`config.mk`:
```
export PLATFORM = ihp-sg13g2
export DESIGN_NAME = fetch_unit
export DESIGN_NICKNAME = d
export VERILOG_FILES = /design/src/rtl/fetch_unit_pkg.sv /design/src/rtl/fetch_unit_pc_next_mux.sv /design/src/rtl/fetch_unit.sv
export SDC_FILE = /design/constraint.sdc
export NUM_CORES = 1
export LEC_CHECK = 0
export ABC_CLOCK_PERIOD_IN_PS = 2050
export BUFFER_PORTS_ARGS = -buffer_cell sg13g2_buf_2
export CAP_MARGIN = 25
export CORE_MARGIN = 20
export CORE_UTILIZATION = 56
export CTS_CLUSTER_DIAMETER = 120
export DETAILED_ROUTE_END_ITERATION = 10
export PLACE_DENSITY = 0.95
export SETUP_SLACK_MARGIN = 0.15
export SYNTH_ARGS = -nofsm -noshare
export SYNTH_HDL_FRONTEND = slang
export SYNTH_HIERARCHICAL = 1
export SYNTH_SLANG_ARGS = --single-unit
export TNS_END_PERCENT = 20
```
`constraint.sdc`:
```
create_clock -name clk -period 2.05 [get_ports clk]
set_clock_uncertainty 0.05 [all_clocks]
set_input_delay 0.205 -clock clk [delete_from_list [all_inputs] [get_ports clk]]
set_output_delay 0.205 -clock clk [all_outputs]
set_load 0.01 [all_outputs]
```
`src/rtl/fetch_unit_pkg.sv`:
```
// Shared constants for the fetch stage: opcode field, J opcode and FSM encodings.
package fetch_unit_pkg;

  localparam int ADDR_W_DEF = 6;
  localparam int OPC_HI     = 31;
  localparam int OPC_LO     = 26;

  localparam logic [5:0] OP_J = 6'h3f;

  localparam logic [1:0] ST_BOOT = 2'd0;
  localparam logic [1:0] ST_RUN  = 2'd1;
  localparam logic [1:0] ST_HALT = 2'd2;

  function automatic logic is_j_op(input logic [5:0] opc);
    return opc == OP_J;
  endfunction

endpackage

```
`src/rtl/fetch_unit_pc_next_mux.sv`:
```
// Combinational next-PC select: redirect > stall > local J predecode > sequential.
module fetch_unit_pc_next_mux
  import fetch_unit_pkg::*;
#(
  parameter int ADDR_W = ADDR_W_DEF,
  parameter int DATA_W = 32
) (
  input  logic [ADDR_W-1:0] pc,
  input  logic [DATA_W-1:0] imem_rd,
  input  logic              redirect_valid,
  input  logic [ADDR_W-1:0] redirect_target,
  input  logic              stall,
  output logic [ADDR_W-1:0] next_pc,
  output logic [ADDR_W-1:0] pc_plus1,
  output logic              is_jump
);

  localparam logic [ADDR_W-1:0] ONE = {{(ADDR_W-1){1'b0}}, 1'b1};

  // Only the low target bits fit the memory; the rest of the J field is dropped.
  logic unused_target_hi;
  assign unused_target_hi = ^imem_rd[OPC_LO-1:ADDR_W];

  assign pc_plus1 = pc + ONE;
  assign is_jump  = is_j_op(imem_rd[OPC_HI:OPC_LO]);

  always_comb begin
    next_pc = pc_plus1;
    if (redirect_valid) begin
      next_pc = redirect_target;
    end else if (stall) begin
      next_pc = pc;
    end else if (is_jump) begin
      next_pc = imem_rd[ADDR_W-1:0];
    end
  end

endmodule

```
`src/rtl/fetch_unit.sv`:
```
// Instruction-fetch stage: owns the PC, IF/ID register, fetch counter and BOOT/RUN/HALT FSM.
//   state   | meaning
//   ST_BOOT | first clock after reset, no fetch
//   ST_RUN  | fetching, IF/ID updated per next-PC priority
//   ST_HALT | frozen until reset, IF/ID invalid
module fetch_unit
  import fetch_unit_pkg::*;
#(
  parameter int ADDR_W = ADDR_W_DEF,
  parameter int DATA_W = 32,
  parameter int CNT_W  = 32
) (
  input  logic              clk,
  input  logic              rst_n,
  output logic [ADDR_W-1:0] imem_addr,
  input  logic [DATA_W-1:0] imem_rd,
  input  logic              stall,
  input  logic              redirect_valid,
  input  logic [ADDR_W-1:0] redirect_target,
  input  logic              halt_req,
  output logic [DATA_W-1:0] if_id_instr,
  output logic [ADDR_W-1:0] if_id_pc_plus1,
  output logic              if_id_valid,
  output logic              halted,
  output logic [CNT_W-1:0]  fetch_count
);

  localparam logic [CNT_W-1:0] CNT_ONE = {{(CNT_W-1){1'b0}}, 1'b1};

  logic [1:0]        state;
  logic [ADDR_W-1:0] pc;
  logic [ADDR_W-1:0] next_pc;
  logic [ADDR_W-1:0] pc_plus1;
  logic              is_jump;

  // The jump decision is already folded into next_pc.
  logic unused_is_jump;
  assign unused_is_jump = is_jump;

  fetch_unit_pc_next_mux #(
    .ADDR_W (ADDR_W),
    .DATA_W (DATA_W)
  ) u_pc_next_mux (
    .pc              (pc),
    .imem_rd         (imem_rd),
    .redirect_valid  (redirect_valid),
    .redirect_target (redirect_target),
    .stall           (stall),
    .next_pc         (next_pc),
    .pc_plus1        (pc_plus1),
    .is_jump         (is_jump)
  );

  assign imem_addr = pc;
  assign halted    = (state == ST_HALT);

  always_ff @(posedge clk or negedge rst_n) begin
    if (!rst_n) begin
      state          <= ST_BOOT;
      pc             <= '0;
      if_id_instr    <= '0;
      if_id_pc_plus1 <= '0;
      if_id_valid    <= 1'b0;
      fetch_count    <= '0;
    end else begin
      case (state)
        ST_BOOT: begin
          state <= ST_RUN;
        end
        ST_RUN: begin
          if (halt_req) begin
            // Halt beats a same-edge redirect: PC holds, IF/ID is emptied.
            state       <= ST_HALT;
            if_id_valid <= 1'b0;
          end else if (redirect_valid) begin
            pc          <= next_pc;
            if_id_valid <= 1'b0;
          end else if (!stall) begin
            pc             <= next_pc;
            if_id_instr    <= imem_rd;
            if_id_pc_plus1 <= pc_plus1;
            if_id_valid    <= 1'b1;
            fetch_count    <= fetch_count + CNT_ONE;
          end
        end
        ST_HALT: begin
          if_id_valid <= 1'b0;
        end
        default: begin
          state       <= ST_BOOT;
          if_id_valid <= 1'b0;
        end
      endcase
    end
  end

endmodule
```
==> reports/metrics.yaml, run 1 <==
outcome:
  status: "complete, but fails checks"
  violations: "fanout limit"
routing:
  highest_layer: "Metal4"
  wl_metal3_mm: 5.838
  totalWireLength_mm: 13.99
  drc_errors: 0
  routed_via_density: 6.029
  wl_metal2_mm: 7.916
  wl_metal4_um: 229
  routedWlPerCell_um: 30.67
  via_count: 2749
  drt_iter0_drc: 138
  dr.pass1.iters: 4
  detail-route-antenna-nets: 0
cts:
  cts_hold_buf: 3
  cts_max_path_buffers: 2
  clkTransAtPathRegs_ps: 30
  cts_made_buffers: 17
  cts_resized: 0
  clock_latency_ps: 330
  clkSinkCount: 79
  htree_levels: 4
  cts_tree: "built"
  root_buffer: "buf_4"
  postCtsSetupRepairBufs: 0
worst_setup_path:
  cp.arrival_ps: 1640
  cp.required_ps: 2210
  critPathKind: "input pin to flop"
  end_kind: "flop"
  crit_path_max_fanout: 8
  cp-start-kind: "input pin"
final_layout:
  nets: 500
  drive_above_1_share_pct: 32.02
  areaGrowthSynthToFinish_pct: 27.47
  diodes: 0
logic_synthesis:
  synth_area_leaders: "dfrbpq_1 60%, mux2_1 13%, xnor2_1 5.8%"
  syn_inst: 290
  yosysSeqAreaShare_pct: 59.60
  synth_nets: 333
  synth_cell_types: 32
  ys_warn_count: 4
  synth_top_cell_area_share_pct: 59.60
  yosysTopAreaCell: "dfrbpq_1"
  synth_area_um2: 6494
  syn_area_per_cell_um2: 22.39
  synth-seq-cells: 79
floorplanning:
  io_pins: 121
  core_um2: 10970
  die_x_um: 147.7
  dieArea_um2: 21810
  initial_core_util_pct: 59.18
  core.rowCount: 27
  n_tap_cell: 0
  die_h_um: 147.7
placement:
  pre_cts_ws_ps: 581.7
  dp_hpwl_mm: 10.74
  portBuffers: 120
  place.gp.congestion: 0.5772
global_route:
  grt_overflow: 0
  antenna_found_initial: 0
  grt_pass1_vias: 2909
  grt_pass1_wl_mm: 20.47
  track_usage_pct: 8.544
  grt_max_degree: 17
min_path:
  hp-class: "input pin to flop"
power:
  ir_worst_vdd_mv: 6.919
  total_leakage_power_nw: 231.0
  p_per_area_nw_per_um2: 602.7
  power_mw: 4.989
timing:
  finalCritPeriodShare_pct: 72.20
  setup_violations: 0
  relSlewSlack_pct: 82.05
  finalMaxSlewViolations: 0
  fin_crit_ps: 1480
  hold_violations: 0
  fin_ws_ps: 569.9
  worst_pin_slew_ps: 450.2
  finalSetupTns_ps: 0
  rsz0062_at_grt: "no"
  timing.fmax_mhz: 675.6
  fanout_violations: 1
flow_run:
  cap_violations: 0
-- worst max-delay path, stage by stage --
cell           delay [ps]
dlygate4sd3_1         360
buf_2                 100
nor3_2                140
and2_1                250
buf_1                 210
buf_2                 190
mux2_1                180
-- logic make-up (layout without fill, tap and decap cells) --
| family | Yosys count | after routing | share of synthesized area, % |
|---|---|---|---|
| AOI/OAI and AO/OA | 24 | 24 | 3.744 |
| DFF | 79 | 79 | 59.60 |
| buffers and inverters | 25 | 191 | 2.654 |
| muxes | 48 | 48 | 13.41 |
| and+or+nand+nor | 77 | 77 | 12.32 |
| xor gates and xnor gates | 37 | 37 | 8.271 |
-- sequential cells by signal (all words and copies together) (netlist names) --
name	cells
fetch_count	32
if_id_pc_plus1	6
if_id_instr	32
imem_addr	6
if_id_valid	1
state	2
-- synth_stat cells (all sizes together) --
master  count
a21o        5
a21oi      13
a221oi      1
a22oi       1
and2        4
and3        2
and4        3
buf        11
dfrbpq     79
inv        14
mux2       48
nand2      10
nand2b      1
nand3      11
nand3b      1
nand4      16
nor2        8
nor2b       5
nor3        8
nor4        5
o21ai       4
or2         1
or3         1
or4         1
xnor2      26
xor2       11
-- layout by cell type, fill, tap and decap left out, types with 2 or more instances in the layout --
cell type	netlist	layout
dfrbpq_1	79	79
mux2_1	48	48
buf_2	5	121
buf_8	0	16
nor2b_1	4	4
and4_1	3	3
nor4_2	4	4
nand4_1	16	16
o21ai_1	4	4
xnor2_1	26	26
buf_1	5	26
nor2_1	7	7
a21o_1	5	5
xor2_1	11	11
a21oi_1	13	13
nand3_1	11	11
and3_1	2	2
dlygate4sd3_1	0	12
and2_1	4	4
inv_1	14	15
nand2_1	10	10
nor3_1	7	7
-- per-stage QoR --
| step | utilization [%] | hold WS [ps] | instances | instance area, um2 |
|---|---|---|---|---|
| after global placement | 70.02 | 219.0 | 426 | 7684 |
| after detailed placement | 70.02 | 232.3 | 426 | 7684 |
| final | 75.43 | 20.14 | 456 | 8277 |
| after CTS | 74.09 | 0.3239 | 447 | 8130 |
| after global routing | 75.43 | 0.2177 | 456 | 8277 |
| after floorplan | - | 211.0 | 290 | 6494 |
-- final timing paths --
check	startpoint	end	slack [ps]	cells after the start
worst max register to register	fetch_count[1]	fetch_count[29]	600	4
worst min-delay path	imem_rd[14]	if_id_instr[14]	20	2
min in group asynchronous	rst_n	if_id_instr[25]	70	1
worst max-delay path	halt_req	if_id_instr[22]	570	7
max in group asynchronous	rst_n	if_id_instr[8]	1320	3
worst min register to register	fetch_count[29]	fetch_count[29]	240	1
-- per-layer routing --
metal,track usage [%],vias to the layer above
Metal2,22.60,1289
Metal1,-,1417
Metal3,12.75,43
Metal4,0.06413,0
Metal5,0,-
-- cell type report --
type                       count  area [um2]
timing repair buffer         159        1482
inverter                      14       76.20
fill                         450        2696
multi-input combinational    186        2451
sequential                    79        3870
clock buffer                  17       391.9
clock inverter                 1       5.443
-- power breakdown --
part | internal [mW] | switching [mW]
combinational | 0.600 | 0.466
clock | 0.589 | 0.384
sequential | 2.73 | 0.220
No activity file was read; power rests on OpenSTA's default activity.
==> run 2, diff against run 1 <==
- ABC_CLOCK_PERIOD_IN_PS: 2050 -> 1300
- CORE_UTILIZATION: 56 -> 47
- PLACE_DENSITY: 0.95 -> 0.86
- clock period: 2.05 -> 1.3 ns (I/O delays scaled with it)
==> reports/metrics.yaml, run 2 (synthesis results as in run 1) <==
timing:
  setup_violations: 0
  fin_ws_ps: 110.4
  worst_pin_slew_ps: 231.8
  timing.fmax_mhz: 840.7
  fanout_violations: 1
  hold-worst-slack_ps: 47.50
  rsz0062_at_grt: "yes"
  relSlewSlack_pct: 90.76
  finalSetupTns_ps: 0
  finalMaxSlewViolations: 0
  fin_crit_ps: 1190
  finalCritPeriodShare_pct: 91.50
  hold_violations: 0
power:
  p_per_area_nw_per_um2: 883.6
  comb_power_share_pct: 22.5
  total_leakage_power_nw: 328.8
  p_int_mw: 6.408
  clkPwrFrac_pct: 21.0
  p_sw_share_pct: 21.57
  pwr-share-seq_pct: 56.5
  ir_worst_vdd_mv: 11.18
  power_switching_mw: 1.762
global_route:
  grt_pass1_wl_mm: 22.32
  track_usage_pct: 8.300
  grt_overflow: 0
  antenna_found_initial: 0
  grt_pass1_vias: 3087
  grt_max_degree: 17
floorplanning:
  core_um2: 13280
  die_h_um: 157.5
  core.rowCount: 30
  die_x_um: 157.5
  n_tap_cell: 0
  initial_core_util_pct: 48.89
  io_pins: 121
  dieArea_um2: 24820
worst_setup_path:
  path_cells: "nand4_1 -> nor3_1 -> nand4_1 -> xnor2_1"
  cp.arrival_ps: 1350
  crit_family: "simple AND/OR/NAND/NOR gates"
  crit_path_max_fanout: 4
  slowest_stage: "nor3_1"
  cp.depth: 4
  end_kind: "flop"
  critPathKind: "flop to flop"
  cp-start-kind: "flop"
  worstRegToRegCells: 4
  cpMostUsedCell: "nand4_1"
  path_buf_inv: 0
  cp.required_ps: 1460
  critPathMaxStageDelay_ps: 240
final_layout:
  final_cell_mix: "131 x buf_2, 67 x buf_1, 62 x dfrbpq_1"
  layout_commonest_cell: "buf_2"
  areaGrowthSynthToFinish_pct: 42.39
  nets: 568
  diodes: 0
  reg.largest.list: "fetch_count: 32 flops, if_id_instr: 32 flops"
  postLayoutCoreUtil_pct: 69.62
  fin_area_um2: 9246
  drive_above_1_share_pct: 34.76
min_path:
  hp-class: "input pin to flop"
  whs_path_depth: 4
routing:
  via_count: 3046
  detail-route-antenna-nets: 0
  wl_metal4_um: 462
  routed_via_density: 5.662
  drt_iter0_drc: 221
  totalWireLength_mm: 15.13
  wl_metal3_mm: 5.997
  drc_errors: 0
  routedWlPerCell_um: 28.13
  wl_metal2_mm: 8.672
  dr.pass1.iters: 4
outcome:
  status: "complete, but fails checks"
  violations: "fanout limit"
placement:
  portBuffers: 120
  dp_hpwl_mm: 10.68
  place.gp.congestion: 0.5504
  dpl_cell_area_um2: 7829
  pre_cts_ws_ps: 23.59
cts:
  cts_max_path_buffers: 2
  cts_made_buffers: 17
  clkSinkCount: 79
  clkTransAtPathRegs_ps: 40
  clock_latency_ps: 340
  cts_tree: "built"
  htree_levels: 4
  root_buffer: "buf_4"
flow_run:
  cap_violations: 0
## run 2: changes by cell type in the layout (fill, tap and decap cells not counted), moves of 5 or more
cell,before,now
dfrbpq_1,79,62
buf_4,1,6
dfrbpq_2,0,17
dlygate4sd3_1,12,35
buf_1,26,67
buf_2,121,131
## run 2: power groups by stage
stage	sequential (mW)	combinational (mW)	clock, mW
after detailed placement	4.64	1.73	0
final	4.62	1.84	1.71
after floorplan	4.75	0.692	0
after global routing	4.69	2.00	1.85
after global placement	4.61	1.69	0
after CTS	4.61	1.81	1.74
## run 2: worst register-to-register path, delay by kind of cell (launching register included)
family        cells  stage delay, ps
simple gates      3             660
flops             1             230
xor+xnor          1             140
## run 2: per-layer routing
metal,part of all wire [%],vias up,global-route usage (%)
Metal5,0,-,0
Metal4,3.1,0,0.03735
Metal3,40,88,11.40
Metal2,57,1388,23.16
Metal1,-,1570,-
## run 2: final timing paths
kind | start | to | slack (ps)
min | stall | if_id_valid | 50
min in group asynchronous | rst_n | if_id_instr[0] | 340
max in group asynchronous | rst_n | fetch_count[5] | 440
min reg2reg | fetch_count[30] | fetch_count[30] | 240
max reg2reg | fetch_count[26] | fetch_count[31] | 110
max | fetch_count[26] | fetch_count[31] | 110
## run 2: layout make-up
| cell class | count | area (um2) |
|---|---|---|
| Inverter | 14 | 76.20 |
| Clock inverter | 1 | 5.443 |
| Clock buffer | 31 | 493.5 |
| Sequential cell | 79 | 3901 |
| Fill cell | 594 | 4035 |
| Multi-Input combinational cell | 186 | 2482 |
| Timing Repair Buffer | 227 | 2288 |
## run 2: stage by stage
stage / power, mW / cells
finish: 8.170 / 538
global route: 8.537 / 538
CTS: 8.164 / 520
detailed placement: 6.360 / 439
global placement: 6.292 / 439
floorplan: 5.444 / 290
## run 2: what timing repair did
item,4_1_cts,5_1_grt
setup endpoints to repair,42,65
pin swaps,10,18
gates resized for setup,16,11
endpoints found under the hold margin,36,0
hold buffers,35,0
setup buffers,14,18
==> run 3, diff against run 2 <==
- CORE_MARGIN: 20 -> 22
==> reports/metrics.yaml, run 3 (synthesis results as in run 1) <==
outcome:
  status: "complete, but fails checks"
  violations: "fanout limit"
power:
  power_mw: 8.133
  ir_worst_vdd_mv: 25.46
  total_leakage_power_nw: 338.6
  p_per_area_nw_per_um2: 897.0
floorplanning:
  initial_core_util_pct: 48.89
  n_tap_cell: 0
  io_pins: 121
  core_um2: 13280
  die_h_um: 161.5
  dieArea_um2: 26100
  core.rowCount: 30
  die_x_um: 161.5
timing:
  fanout_violations: 1
  finalCritPeriodShare_pct: 93.48
  setup_violations: 0
  finalSetupTns_ps: 0
  worst_pin_slew_ps: 242.6
  timing.fmax_mhz: 822.9
  hold-worst-slack_ps: 18.58
  relSlewSlack_pct: 90.32
  hold_violations: 0
  fin_crit_ps: 1215
  rsz0062_at_grt: "yes"
  finalMaxSlewViolations: 0
routing:
  routedWlPerCell_um: 28.23
  routed_via_density: 5.625
  detail-route-antenna-nets: 0
  totalWireLength_mm: 14.68
  drc_errors: 0
  drt_iter0_drc: 221
  dr.pass1.iters: 4
  via_count: 2925
min_path:
  hp-class: "input pin to flop"
  hold_path_end: "if_id_valid"
  whs_path_depth: 4
  hp-start: "halt_req"
cts:
  htree_levels: 4
  clkTransAtPathRegs_ps: 40
  cts_tree: "built"
  cts_max_path_buffers: 2
  cts_made_buffers: 17
  root_buffer: "buf_4"
  clock_latency_ps: 330
  clkSinkCount: 79
global_route:
  grt_overflow: 0
  track_usage_pct: 7.529
  grt_pass1_vias: 3019
  use_metal3_pct: 10.89
  grt_max_degree: 17
  grt_use_metal4_pct: 0.01754
  antenna_found_initial: 0
  grt-busiest-layer: "Metal2"
  gr-usage-metal2_pct: 20.33
  grt_pass1_wl_mm: 21.80
worst_setup_path:
  end_kind: "flop"
  r2r_setup_slack_ps: 80
  crit_path_max_fanout: 5
  rr_endpoint: "fetch_count[30]"
  critPathKind: "flop to flop"
  cp.required_ps: 1460
  cp.arrival_ps: 1370
  worstRegToRegCells: 6
  startpoint: "fetch_count[9]"
  reg2reg_from: "fetch_count[9]"
  cp-start-kind: "flop"
final_layout:
  reg.largest.list: "fetch_count: 32 flops, if_id_instr: 32 flops"
  diodes: 0
  final_cell_mix: "128 x buf_2, 65 x dfrbpq_1, 56 x buf_1"
  fin_cells: 520
  areaGrowthSynthToFinish_pct: 39.62
  drive_above_1_share_pct: 34.62
  layout_commonest_cell: "buf_2"
  fin_area_um2: 9067
  nets: 550
placement:
  place.gp.congestion: 0.5612
  dpl_cell_area_um2: 7802
  placedCellCount: 436
  portBuffers: 120
  dp_hpwl_mm: 11.00
flow_run:
  cap_violations: 0
==> run 3: layout make-up <==
class | instances | area, um2
Fill cell | 596 | 4215
Multi-Input combinational cell | 186 | 2486
Clock buffer | 31 | 493.5
Clock inverter | 1 | 5.443
Timing Repair Buffer | 209 | 2110
Inverter | 14 | 76.20
Sequential cell | 79 | 3896
==> run 3: power breakdown <==
part / switching [mW] / internal [mW]
clock network: 0.651 / 1.05
registers: 0.306 / 4.31
logic: 0.780 / 1.04
==> run 3: timing repair <==
action / 4_1_cts / 5_1_grt
endpoints found under the setup margin: 43 / 54
setup buffers: 12 / 7
resized for setup: 10 / 13
hold endpoints to repair: 34 / 0
hold buffers: 33 / 0
pin swaps: 8 / 18
==> run 3: worst max-delay path by stage <==
| stage | slack (ps) | depth (start not counted) | to |
|---|---|---|---|
| 6_report | 80 | 6 | fetch_count[30] |
| 5_1_grt | 20 | 6 | fetch_count[30] |
| 4_1_cts | 120 | 5 | fetch_count[29] |
| 3_5_place_dp | 30 | 4 | fetch_count[29] |
| 3_3_place_gp | 70 | 6 | fetch_count[29] |
| 2_1_floorplan | 150 | 5 | fetch_count[29] |
==> run 3: critical path, cell delays in order, from the launching register on <==
cell	delay, ps
dfrbpq_2	210
nand4_1	110
buf_2	110
buf_1	90
nor4_2	210
nand4_1	180
xnor2_1	130
==> run 3: per-layer routing <==
layer,vias up,wire length (um)
Metal1,1531,-
Metal2,1330,8499
Metal3,64,5853
Metal4,0,327
Metal5,-,0
==> run 3: through the flow <==
step           worst slack (ps)  utilization, %
6_report                  84.81           68.27
2_1_floorplan             151.9               -
4_1_cts                   118.5           67.61
3_5_place_dp              33.69           58.74
5_1_grt                   24.16           68.27
3_3_place_gp              74.52           58.74
